`config.mk`:
```
export PLATFORM = ihp-sg13g2
export DESIGN_NAME = uart_rx
export DESIGN_NICKNAME = d
export VERILOG_FILES = /design/src/rtl/uart_rx.sv
export SDC_FILE = /design/constraint.sdc
export NUM_CORES = 1
export LEC_CHECK = 0
export BUFFER_PORTS_ARGS = -buffer_cell sg13g2_buf_2
export CAP_MARGIN = 20
export CORE_ASPECT_RATIO = 0.75
export CORE_MARGIN = 20
export CORE_UTILIZATION = 41
export CTS_CLUSTER_SIZE = 6
export DETAILED_ROUTE_END_ITERATION = 6
export PLACE_DENSITY_LB_ADDON = 0.2
export SETUP_SLACK_MARGIN = 0.1
export SKIP_CTS_REPAIR_TIMING = 1
export SLEW_MARGIN = 10
export SYNTH_ARGS = -nofsm -noshare
export SYNTH_HDL_FRONTEND = slang
export SYNTH_SLANG_ARGS = --single-unit
```
`constraint.sdc`:
```
create_clock -name clk_i -period 1.3 [get_ports clk_i]
set_clock_uncertainty 0.15 [all_clocks]
set_input_delay 0.26 -clock clk_i [delete_from_list [all_inputs] [get_ports clk_i]]
set_output_delay 0.26 -clock clk_i [all_outputs]
set_load 0.005 [all_outputs]
```
`src/rtl/uart_rx.sv`:
```
// 8N1-style UART receiver using an external oversampling tick.
// Delivers words on a valid/ready handshake and flags framing and overrun errors.
`timescale 1ns / 1ps

module uart_rx #(
  parameter int unsigned DATA_BITS  = 8,
  parameter int unsigned OVERSAMPLE = 16
) (
  input  logic                 clk_i,
  input  logic                 reset_i,
  input  logic                 tick_i,
  input  logic                 rx_i,
  input  logic                 rx_ready_i,
  output logic [DATA_BITS-1:0] rx_data_o,
  output logic                 rx_valid_o,
  output logic                 frame_error_o,
  output logic                 overrun_o,
  output logic                 rx_busy_o
);

  localparam int unsigned SW = $clog2(OVERSAMPLE);
  localparam int unsigned NW = $clog2(DATA_BITS);

  localparam logic [SW-1:0] SHalf = SW'(OVERSAMPLE / 2 - 1);
  localparam logic [SW-1:0] SFull = SW'(OVERSAMPLE - 1);
  localparam logic [NW-1:0] NLast = NW'(DATA_BITS - 1);

  typedef enum logic [1:0] {
    StIdle,
    StStart,
    StData,
    StStop
  } state_e;

  state_e                 state_q;
  logic                   rx_meta_q;
  logic                   rx_s_q;
  logic [SW-1:0]          s_cnt_q;
  logic [NW-1:0]          n_cnt_q;
  logic [DATA_BITS-1:0]   shreg_q;
  logic [DATA_BITS-1:0]   rx_data_q;
  logic                   rx_valid_q;
  logic                   frame_error_q;
  logic                   overrun_q;
  logic                   rx_busy_q;

  // Idle-high synchronizer so reset never looks like a start bit.
  always_ff @(posedge clk_i) begin
    if (reset_i) begin
      rx_meta_q <= 1'b1;
      rx_s_q    <= 1'b1;
    end else begin
      rx_meta_q <= rx_i;
      rx_s_q    <= rx_meta_q;
    end
  end

  always_ff @(posedge clk_i) begin
    if (reset_i) begin
      state_q       <= StIdle;
      s_cnt_q       <= '0;
      n_cnt_q       <= '0;
      shreg_q       <= '0;
      rx_data_q     <= '0;
      rx_valid_q    <= 1'b0;
      frame_error_q <= 1'b0;
      overrun_q     <= 1'b0;
      rx_busy_q     <= 1'b0;
    end else begin
      frame_error_q <= 1'b0;
      overrun_q     <= 1'b0;
      if (rx_valid_q && rx_ready_i) begin
        rx_valid_q <= 1'b0;
      end

      unique case (state_q)
        StIdle: begin
          if (!rx_s_q) begin
            state_q   <= StStart;
            rx_busy_q <= 1'b1;
            s_cnt_q   <= '0;
          end
        end

        StStart: begin
          if (tick_i) begin
            if (s_cnt_q == SHalf) begin
              if (rx_s_q) begin
                // Start bit did not hold to mid-bit: treat as a glitch.
                state_q   <= StIdle;
                rx_busy_q <= 1'b0;
              end else begin
                state_q <= StData;
                s_cnt_q <= '0;
                n_cnt_q <= '0;
              end
            end else begin
              s_cnt_q <= s_cnt_q + SW'(1);
            end
          end
        end

        StData: begin
          if (tick_i) begin
            if (s_cnt_q == SFull) begin
              s_cnt_q <= '0;
              shreg_q <= {rx_s_q, shreg_q[DATA_BITS-1:1]};
              if (n_cnt_q == NLast) begin
                state_q <= StStop;
              end else begin
                n_cnt_q <= n_cnt_q + NW'(1);
              end
            end else begin
              s_cnt_q <= s_cnt_q + SW'(1);
            end
          end
        end

        StStop: begin
          if (tick_i) begin
            if (s_cnt_q == SFull) begin
              state_q   <= StIdle;
              rx_busy_q <= 1'b0;
              if (rx_s_q) begin
                rx_data_q  <= shreg_q;
                rx_valid_q <= 1'b1;
                // A same-cycle handshake frees the slot, so only an unconsumed word overruns.
                overrun_q  <= rx_valid_q && !rx_ready_i;
              end else begin
                frame_error_q <= 1'b1;
              end
            end else begin
              s_cnt_q <= s_cnt_q + SW'(1);
            end
          end
        end

        default: begin
          state_q   <= StIdle;
          rx_busy_q <= 1'b0;
        end
      endcase
    end
  end

  assign rx_data_o     = rx_data_q;
  assign rx_valid_o    = rx_valid_q;
  assign frame_error_o = frame_error_q;
  assign overrun_o     = overrun_q;
  assign rx_busy_o     = rx_busy_q;

endmodule

```
**After elaboration in Yosys (flattened, before gate mapping)**

Index checks and enable logic that the tools add are counted.
Widths: inputs -> output; s select.

- Bits in registers: 31
- Latch bits: 0
- Bits in writable memories: 0
- ROM bits: 0
- Input port bits: 5
- Output and inout port bits: 12
- Word-level logic and storage cells: 87
- Memories kept: 0

- Add/sub/neg operators: 2
- $mul: 0
- Div/mod/pow operators: 0
- Magnitude comparators: 0
- Eq/ne operators: 18
- Shift-type cells: 0
- Muxes and demuxes: 38
- Bitwise gates (word level): 4
- Reduce and logical (&&, ||, !) cells: 14

Operator list:

| kind | count |
|---|---|
| $mux 4 | 7 |
| $ne 2x2->1 const B | 12 |
| $mux 2 | 9 |
| $mux 3 | 6 |
| $pmux 4 s4 | 1 |
| $reduce_and 7->1 | 2 |
| $mux 1 | 12 |
| $pmux 2 s4 | 1 |
| $reduce_and 4->1 | 2 |
| $reduce_and 8->1 | 1 |
| $pmux 3 s2 | 1 |
| $reduce_or 5->1 | 1 |
| $add 4x1->4 const B | 1 |
| $eq 2x2->1 const B | 2 |
| $eq 4x3->1 const B | 1 |
| $eq 4x4->1 const B | 1 |
| $not 1->1 | 4 |
| $reduce_or 4->1 | 1 |
| $add 3x1->3 const B | 1 |
| $eq 3x3->1 const B | 1 |
| $pmux 1 s3 | 1 |
| $reduce_and 3->1 | 1 |
| $reduce_bool 3->1 | 1 |
| $eq 2x1->1 const B | 1 |
| other kinds (4) | 5 |

**Depth between registers and ports, before layout**

Gate-level depths: netlist of the first run.

- Depth in word-level cells: 6
- Depth in mapped cells: 6
- Depth with buffers taken out: 5

**Worst setup path after synthesis of the first run**

Ideal clock, no wire load.

- Kind: register to register
- From: register state_q[0]
- To: register rx_data_q[5], in the netlist rx_data_o[5]
- Library setup time: 125 ps
- Data arrival time: 858 ps
- Required time: 1025 ps
- Path slack: 167 ps
- Stages on the path, launching flop included: 7
- Buffers on the path: 1
- Period minus slack after synthesis: 1133 ps
- Cells stage by stage: dfrbpq_1 and4_1 and3_1 and3_1 buf_8 nand2_2 a21oi_2

- Cells in the longest elaborated chain, start to end: 2

Ends and longest elaborated chain:

| element | line | text |
|---|---|---|
| start, declared | 35 | `state_e state_q;` |
| start signal, assigned | 60 | `state_q <= StIdle;` |
| start signal, assigned | 79 | `state_q <= StStart;` |
| start signal, assigned | 90 | `state_q <= StIdle;` |
| $eq 2x2->1 | 76 | `unique case (state_q)` |
| $reduce_and 4->1 (no source line) | n/a |  |
| end signal, assigned | 125 | `rx_data_q <= shreg_q;` |
| end, declared | 41 | `logic [DATA_BITS-1:0] rx_data_q;` |

Every way passes these cells.
A chain may end at the register's enable or synchronous reset.

**Worst setup path after layout of the first run**

- From: register s_cnt_q[3]
- To: register n_cnt_q[0]

- Cells in the longest elaborated chain, start to end: 3
- Elaborated cells between the ends (all ways): 5
- Those cells by class: eq/ne (4); reduce/logical (1)

Ends and longest elaborated chain:

| element | line | text |
|---|---|---|
| start, declared | 38 | `logic [SW-1:0] s_cnt_q;` |
| start signal, assigned | 98 | `s_cnt_q <= s_cnt_q + SW'(1);` |
| start signal, assigned | 114 | `s_cnt_q <= s_cnt_q + SW'(1);` |
| start signal, assigned | 133 | `s_cnt_q <= s_cnt_q + SW'(1);` |
| $eq 4x4->1 or $eq 4x3->1 (tied branches) | 105, 87 |  |
| $ne 2x2->1 (no source line) | n/a |  |
| $reduce_and 7->1 (no source line) * | n/a |  |
| end signal, assigned | 111 | `n_cnt_q <= n_cnt_q + NW'(1);` |
| end, declared | 39 | `logic [NW-1:0] n_cnt_q;` |

Mark *: on every way between the ends. The rest lies on a longest branch, timed or not.

==> metrics.md, run 1 <==
| Metric | Value |
|---|---|
| Fin Setup TNS | 0 ps |
| Yosys Warn Count | 1 |
| CTS Buffer Depth | 2 |
| Worst slew margin | 0.926 |
| RSZ-0062 raised after global routing | yes |
| H-tree levels | 3 |
| Fmax | approximately 850 MHz |
| Well-Tap Cells | 0 |
| Worst skew pair latency | roughly 220 ps |
| Power share of the sequential group | 0.707 |
| Die Y | 112 um |
| Worst Path Arrival | approximately 1100 ps |
| Routed vias/inst | 5.40 |
| Compound-Gate Fraction of Synth Area | 0.131 |
| Initial antenna violation count | 0 |
| Smallest setup slack after layout | 117 ps |
| ANT cells | 0 |
| GRT Overall Usage | 0.0467 |
| Combinational fraction of design power | 0.032 |
| Starting Density | 0.439 |
| Flop-to-flop setup slack | between 100 and 150 ps |
| Finished Core Util | 0.539 |
| Crit path max fanout | 7 |
| DRT antenna net count | 0 |
| Total net switching power | between 0.2 and 0.3 mW |
| Worst Setup Start Kind | flip-flop |
| TritonRoute pass-1 iters | 4 |
| Fin crit share | 0.910 |
| Worst hold path depth | 2 |
| Worst Reg-to-Reg Cells | 5 |
| Register area share after synthesis | 0.530 |
| Clock power frac | 0.261 |
| Most frequent cells in the layout | tiehi, nand2_1, dfrbpq_1, buf_1, buf_2 |
| Maxcap violations | 0 |
| Clock sink count | 31 |
| GR Overflow Total | 0 |
| First-pass GRT wire length | around 7700 um |
| Largest net degree at the start of global routing | 9 |
| Pint | 1.57 mW |
| DRT Metal2 WL | approximately 2500 um |
| Mapped Area | about 2900 um2 |
| CTS tree | built |
| Synth-to-layout area growth | 22.8% |
| Initial DRC count | 118 |
| WL per Instance | 19.4 um |
| DPL Wire Length | roughly 3500 um |
| Lkg Pwr | 198 nW |
| Worst-path clk slew | approximately 40 ps |
| DIE WIDTH | 137 um |
| Area taken by multi-input logic gates | 1230 um2 |
| Multiplexer share of the synthesized area | 0.0127 |
| Kind of critical path | reg2reg |
| Hold Path End | n_cnt_q[0] |
| Synthesized flop and latch total | 31 |
| Fillers | 394 |
| Min Hold Slack | ~46 ps |
| Register Area | about 1500 um2 |
| Peak supply drop | approximately 3.8 mV |
| Worst hold path class | in2reg |
| Via count | ~1.3k |
| Gp weighted congestion | between 0.4 and 0.5 |
| Worst-margin pin slew | approximately 190 ps |
| Cell Pwr Density | 521 nW/um2 |
| Xor/xnor share of the synthesized area | 0.00507 |
| Reg2reg end | n_cnt_q[0] |
| Most common cell after layout, fill and taps aside | tiehi |
| Num CTS Buffers | 9 |
| Post-layout nets | about 250 |
| Core ar. | 6530 um2 |
| Hold Vio Cnt, Final | 0 |
| Wire length on Metal3 | around 2200 um |
| Main combinational cell family by area after synthesis | simple AND/OR/NAND/NOR gates |
| Cells after Synth | around 170 |
| DR WL Metal4 | 81 um |
| Vias in the first global route | about 1.4k |
| Root Driver | buf_4 |
| Min-delay src | reset_i |
| Pre-CTS WS | 54.3 ps |
| Die ar. | 15,300 um2 |
| Io pins | 17 |
| Tmin final | about 1200 ps |
| Worst endpoint required time | 1250 ps |
| Share of cells above drive strength 1 | 0.245 |
| Drt total wl | 4750 um |
| # rows | 18 |
| Synth cell types | 31 |
| Final slew viol count | 0 |
| Critical Path Sink Type | flip-flop |
| RR Startpoint | s_cnt_q[3] |
| Status | finished clean |
| Simple-gate area share of the yosys netlist | 0.275 |
| Syn Area/Cell | between 15 and 20 um2 |
| Number of port buffers | 16 |
| Switch share | 0.145 |
| Max-fanout violation count | 0 |
| Final setup vio count | 0 |
| # DRC | 0 |
==> per-stage QoR <==
stage / cell area [um2] / power, mW / instances
floorplan: 3080 / 1.34 / 199
global placement: 3300 / 1.36 / 228
detailed placement: 3300 / 1.36 / 228
CTS: 3430 / 1.84 / 238
global route: 3520 / 1.89 / 245
finish: 3520 / 1.83 / 245
==> registers in the layout (all words and copies together), names as in the netlist <==
signal and flops:
frame_error_o 1, n_cnt_q 3, overrun_o 1, rx_busy_o 1, rx_data_o 8, rx_meta_q 1
rx_s_q 1, rx_valid_o 1, s_cnt_q 4, shreg_q 8, state_q 2
==> power groups by stage <==
stage / registers, mW / clock network [mW] / logic, mW
2_1_floorplan: 1.31 / 0 / 0.0339
3_3_place_gp: 1.31 / 0 / 0.0542
3_5_place_dp: 1.31 / 0 / 0.0551
4_1_cts: 1.29 / 0.493 / 0.0552
5_1_grt: 1.29 / 0.531 / 0.0676
6_report: 1.30 / 0.478 / 0.0595
==> metal layers <==
| layer | share of wire | track usage |
|---|---|---|
| Metal2 | 0.52 | 0.107 |
| Metal4 | 0.017 | 0 |
| Metal5 | 0 | 0 |
| Metal3 | 0.46 | 0.0820 |
==> synth_stat cells, drive strengths merged <==
master	n	area (um2)
a21oi	23	252
a221oi	2	29.0
a22oi	2	21.7
and2	2	18.1
and3	4	50.8
and4	1	14.5
buf	9	107
dfrbpq	31	1520
inv	3	16.3
mux2	2	36.3
nand2	37	301
nand2b	5	45.4
nand3	9	81.6
nand3b	1	12.7
nand4	2	21.8
nor2	11	83.5
nor2b	6	54.4
nor3	3	41.7
nor4	2	21.8
o21ai	8	72.6
or2	3	27.2
or4	1	14.5
tiehi	1	7.26
xor2	1	14.5
==> area by class of cell <==
type	count	share of cell area
inverter	3	0.00516
timing repair buffer	45	0.109
clock buffer	9	0.0371
sequential	31	0.434
tie	31	0.0640
multi-input combinational	125	0.349
clock inverter	1	0.00155
==> worst max path at each step <==
stage	start	endpoint	slack (ps)	cells past startpoint
global route	state_q[1]	n_cnt_q[0]	30	5
floorplan	state_q[0]	rx_data_o[5]	170	6
finish	s_cnt_q[3]	n_cnt_q[0]	120	5
detailed placement	s_cnt_q[3]	rx_data_o[5]	50	6
global placement	state_q[1]	n_cnt_q[0]	70	5
CTS	s_cnt_q[3]	rx_data_o[6]	40	6
==> worst max-delay path, stage by stage, from the launching register on <==
cell and delay [ps]:
dfrbpq_2 210, xor2_1 120, nor3_2 160, nand3b_1 170
mux2_1 170, nor2b_1 80
==> logic make-up after synthesis <==
kind of cell / after synthesis
AO/OA/AOI/OAI: 35
XOR/XNOR: 1
buffers and inverters: 12
flip-flops: 31
multiplexers: 2
other: 1
AND/OR/NAND/NOR: 87
(Power assumes the default switching activity.)
==> inputs of run 2 (changes only) <==
--- a/config.mk
+++ b/config.mk
@@ -5,13 +5,13 @@
 export SDC_FILE = /design/constraint.sdc
 export NUM_CORES = 1
 export LEC_CHECK = 0
-export BUFFER_PORTS_ARGS = -buffer_cell sg13g2_buf_2
 export CAP_MARGIN = 20
 export CORE_ASPECT_RATIO = 0.75
-export CORE_MARGIN = 20
 export CORE_UTILIZATION = 41
 export CTS_CLUSTER_SIZE = 6
 export DETAILED_ROUTE_END_ITERATION = 6
+export DONT_BUFFER_PORTS = 1
+export MAX_ROUTING_LAYER = Metal4
 export PLACE_DENSITY_LB_ADDON = 0.2
 export SETUP_SLACK_MARGIN = 0.1
 export SKIP_CTS_REPAIR_TIMING = 1
==> run 2 against run 1 <==
Net effect: the flow now finishes with violations (negative hold slack); sequential cell count unchanged; setup slack worse by 9.1 ps; final cell count fell by 8.2%; first-iteration DRC count is 19% lower; sequential share of layout area increased by 2.0 points; critical endpoint is now rx_data_o[2]; largest cell class unchanged.
==> metrics.md, run 2 (synthesis gave the netlist of run 1 again) <==
| Metric | Value |
|---|---|
| Status | finished with violations |
| Failing checks | negative hold slack |
| Worst-path clk slew | roughly 40 ps |
| Num CTS Buffers | 9 |
| Worst slew margin | 0.937 |
| Pre-CTS WS | 38.8 ps |
| Gp weighted congestion | 0.574 |
| Most frequent cells in the layout | tiehi, nand2_1, dfrbpq_1, buf_1, a21oi_1 |
| Most common cell after layout, fill and taps aside | tiehi |
| Clock sink count | 31 |
| Die Y | between 100 and 150 um |
| Min Hold Slack | -69.1 ps |
| Max-fanout violation count | 0 |
| RSZ-0062 raised after global routing | yes |
| DR WL Metal4 | between 60 and 70 um |
| Critical Path Sink Type | flip-flop |
| Fin Setup TNS | 0 ps |
| Post-layout nets | approximately 230 |
| Synth-to-layout area growth | 17.4% |
| CTS tree | built |
| CP max stage cell | dfrbpq_2 |
| Worst-margin pin slew | 159 ps |
| DRT antenna net count | 0 |
| Lkg Pwr | between 200 and 250 nW |
| GR Overflow Total | 0 |
| DRT Metal2 WL | between 2000 and 2500 um |
| Worst Reg-to-Reg Cells | 6 |
| CP Capture Point | rx_data_o[2] |
| Reg2reg end | rx_data_o[2] |
| Largest net degree at the start of global routing | 34 |
| Fmax | between 800 and 900 MHz |
| Smallest setup slack after layout | ~110 ps |
| Well-Tap Cells | 0 |
| Worst path max stage delay | between 200 and 250 ps |
| # DRC | 0 |
| Final setup vio count | 0 |
| CP Cell Sequence | and4_1 > and3_1 > and3_1 > buf_8 > nand2_2 > a21oi_2 |
| Io pins | 17 |
| DPL Wire Length | between 3000 and 4000 um |
| Worst Path Arrival | around 1200 ps |
| Worst skew pair latency | about 230 ps |
| WL per Instance | about 21 um |
| Maxcap violations | 0 |
| H-tree levels | 3 |
| Share of cells above drive strength 1 | 0.213 |
| Core ar. | roughly 6500 um2 |
| ANT cells | 0 |
| Flop-to-flop setup slack | between 100 and 150 ps |
| Initial antenna violation count | 0 |
| Die ar. | about 14,000 um2 |
| First-pass GRT wire length | about 7400 um |
| Number of port buffers | 0 |
| TritonRoute pass-1 iters | 4 |
| Tot Pwr | roughly 1.8 mW |
| Root Driver | buf_4 |
| Routed vias/inst | 5.68 |
| Kind of critical path | reg2reg |
| RR Startpoint | s_cnt_q[3] |
| Crit path max fanout | 8 |
| Peak supply drop | a little under 3 mV |
| Drt total wl | around 4600 um |
| Hold Vio Cnt, Final | 27 |
| Worst hold path class | in2reg |
| Fin crit share | 0.917 |
| Vias in the first global route | between 1k and 1.5k |
| Cell mode on critical path | and3_1 |
| GRT Overall Usage | 0.0702 |
| Initial DRC count | 96 |
| Starting Density | 0.439 |
| Tmin final | around 1200 ps |
| Worst endpoint required time | between 1000 and 1500 ps |
| DIE WIDTH | 132 um |
| # rows | 18 |
| Via count | between 1k and 1.5k |
| Crit path launch | s_cnt_q[3] |
| Cell Pwr Density | roughly 540 nW/um2 |
| CTS Buffer Depth | 2 |
| Final slew viol count | 0 |
| Worst Setup Start Kind | flip-flop |
| Wire length on Metal3 | about 2200 um |
[run 2: cell types whose count changed in the layout (fill, tap and decap cells not counted)]
| cell | before | now |
|---|---|---|
| inv_2 | 1 | 0 |
| dlygate4sd3_1 | 0 | 1 |
| nand2_2 | 9 | 11 |
| inv_1 | 3 | 4 |
| buf_2 | 19 | 6 |
| nand2_1 | 28 | 26 |
| buf_1 | 24 | 16 |
[run 2: power by group]
group | switching, mW | internal (mW) | total, mW
combinational | 0.0256 | 0.0144 | 0.0400
clock | 0.223 | 0.255 | 0.478
sequential | 0.00335 | 1.29 | 1.30
total | 0.252 | 1.56 | 1.81
[run 2: final cells by class]
type / instances / area [um2]
fillers: 389 / 3170
flip-flops and latches: 31 / 1530
multi-input cells: 125 / 1230
repair buffers: 25 / 225
tie cells: 31 / 225
clock buffers: 9 / 131
inverters: 3 / 16.3
clock inverters: 1 / 5.44
[run 2: worst min path at each step]
stage              start          to  depth (start not counted)
3_3_place_gp   rx_meta_q      rx_s_q                          1
5_1_grt          reset_i  state_q[0]                          1
2_1_floorplan  rx_meta_q      rx_s_q                          1
4_1_cts          reset_i  state_q[1]                          1
6_report         reset_i  state_q[1]                          1
3_5_place_dp   rx_meta_q      rx_s_q                          1
[run 2: through the flow]
| stage | util | std cells | cell area [um2] |
|---|---|---|---|
| detailed placement | 0.472 | 202 | 3080 |
| global route | 0.515 | 225 | 3360 |
| floorplan | - | 199 | 3080 |
| global placement | 0.472 | 202 | 3080 |
| finish | 0.515 | 225 | 3360 |
| CTS | 0.493 | 212 | 3220 |
[run 2: routing by layer]
metal,global-route usage,part of all wire,vias up
Metal3,0.0823,0.48,13
Metal5,-,0,-
Metal1,-,-,682
Metal4,0.00106,0.013,0
Metal2,0.122,0.51,584
[run 2: critical path, delay by kind of cell, from the launching register on]
family          cells  cell delay [ps]
compound gates      1               60
buf+inv             1              100
flops               1              220
simple gates        4              540
==> inputs of run 3 (changes only) <==
==> constraint.sdc (replaced) <==
create_clock -name clk_i -period 1.1 [get_ports clk_i]
set_clock_uncertainty 0.15 [all_clocks]
set_input_delay 0.22 -clock clk_i [delete_from_list [all_inputs] [get_ports clk_i]]
set_output_delay 0.22 -clock clk_i [all_outputs]
set_load 0.005 [all_outputs]
==> run 3 against run 2 <==
Net effect: highest routed layer unchanged; global-route usage rose by 0.50 points; fmax fell by 2.2%; cell area grew 13%; final cell count increased by 12%; clock power increased by 33%; via count up 9.5%; hold slack lost 34 ps; utilization grew 6.5 points; largest power group unchanged; sequential cell count did not move; combinational power grew 43%; count of clock-buffer cells in the layout is 5 higher; the flow finishes with violations (negative hold slack, negative setup slack).
==> metrics.md, run 3 (synthesis gave the netlist of run 1 again) <==
| Metric | Value |
|---|---|
| Worst hold path class | in2reg |
| ANT cells | 0 |
| Clock sink count | 31 |
| Most common cell after layout, fill and taps aside | buf_1 |
| Worst hold path depth | 1 |
| Min Hold Slack | -103 ps |
| Worst path max stage delay | approximately 240 ps |
| DIE WIDTH | 132 um |
| Routed vias/inst | roughly 5.5 |
| CP max stage cell | or4_1 |
| Critical Path Sink Type | flip-flop |
| Synth-to-layout area growth | 32.2% |
| H-tree levels | 3 |
| GR Overflow Total | 0 |
| Worst Reg-to-Reg Cells | 5 |
| Worst Path Arrival | 1160 ps |
| Num CTS Buffers | 9 |
| # rows | 18 |
| Failing checks | negative hold slack, negative setup slack |
| Tmin final | about 1200 ps |
| First-pass GRT wire length | around 8100 um |
| Drt total wl | 5370 um |
| Lkg Pwr | approximately 190 nW |
| Worst-margin pin slew | ~160 ps |
| Starting Density | 0.439 |
| Hold Vio Cnt, Final | 29 |
| CP Cell Sequence | xor2_1 > nor3_2 > nand3b_1 > or4_1 > o21ai_1 |
| Die ar. | 14,100 um2 |
| Kind of critical path | reg2reg |
| RSZ-0062 raised after global routing | yes |
| Worst Setup Start Kind | flip-flop |
| Status | finished with violations |
| CTS tree | built |
| GRT Overall Usage | 0.0752 |
| Die Y | between 100 and 150 um |
| DRT antenna net count | 0 |
| Post-Layout Cell Count | about 250 |
| Initial antenna violation count | 0 |
| Most frequent cells in the layout | buf_1, tiehi, nand2_2, dfrbpq_1, a21oi_2 |
| Post-layout nets | around 250 |
| Core ar. | approximately 6500 um2 |
| Share of cells above drive strength 1 | 0.348 |
| Initial DRC count | 101 |
| Worst endpoint required time | about 1000 ps |
| Worst-path clk slew | 40 ps |
| Max-fanout violation count | 0 |
| Number of port buffers | 0 |
| Vias in the first global route | 1,334 |
| Io pins | 17 |
| Maxcap violations | 0 |
| # DRC | 0 |
| CTS Buffer Depth | 2 |
| Well-Tap Cells | 0 |
| TritonRoute pass-1 iters | 4 |
| Inst Count DP | 220 |
| Flop-to-flop setup slack | -120 ps |
| Gp weighted congestion | approximately 0.55 |
| Via count | ~1.4k |
| Fin crit share | 1.11 |
| WL per Instance | between 20 and 25 um |
| Worst slew margin | 0.936 |
| Smallest setup slack after layout | -119 ps |
| Worst skew pair latency | between 200 and 250 ps |
| Peak supply drop | around 3.8 mV |
| Final setup vio count | 26 |
| Fmax | between 800 and 900 MHz |
| DPL Wire Length | roughly 3600 um |
| Fillers | 360 |
| Final slew viol count | 0 |
| Crit path max fanout | 5 |
| Root Driver | buf_4 |
| Cell Pwr Density | a little under 600 nW/um2 |
| Largest net degree at the start of global routing | 34 |
## run 3: final timing paths
| check | from | end |
|---|---|---|
| worst max-delay path | state_q[1] | n_cnt_q[2] |
| worst min-delay path | reset_i | state_q[1] |
| worst max register to register | state_q[1] | n_cnt_q[2] |
| worst min register to register | shreg_q[0] | shreg_q[0] |
## run 3: where the power goes
group | internal (mW) | switching (mW)
Clock | 0.352 | 0.285
Sequential | 1.53 | 0.00457
Combinational | 0.0227 | 0.0345
Total | 1.90 | 0.324
## run 3: through the flow
step / TNS [ps] / setup WS [ps] / utilization / cell area, um2 / power, mW
floorplan: 0 / 3.90 / - / 3130 / 1.59
CTS: -1060 / -98.0 / 0.530 / 3460 / 2.22
finish: -1220 / -119 / 0.580 / 3790 / 2.23
global route: -3160 / -190 / 0.580 / 3790 / 2.30
global placement: -86.7 / -18.4 / 0.504 / 3290 / 1.59
detailed placement: -560 / -79.1 / 0.504 / 3290 / 1.59
## run 3: layout make-up
| class | instances | area, um2 | area share |
|---|---|---|---|
| sequential | 31 | 1530 | 0.404 |
| multi-input combinational | 125 | 1380 | 0.364 |
| timing repair buffer | 48 | 461 | 0.122 |
| tie | 31 | 225 | 0.0594 |
| clock buffer | 14 | 167 | 0.0441 |
| inverter | 3 | 18.1 | 0.00479 |
| clock inverter | 1 | 5.44 | 0.00144 |
## run 3: metal layers
layer	up-vias	routed length, um	GRT usage
Metal1	735	-	-
Metal2	616	2940	0.142
Metal3	49	2190	0.0803
Metal4	0	244	0.000710
Metal5	-	0	-
## run 3: worst max-delay path: cells and delay by family, from the launching register on
| kind | cells | cell delay (ps) |
|---|---|---|
| DFF | 1 | 210 |
| and+or+nand+nor | 3 | 570 |
| xor gates and xnor gates | 1 | 110 |
| AOI/OAI and AO/OA | 1 | 40 |
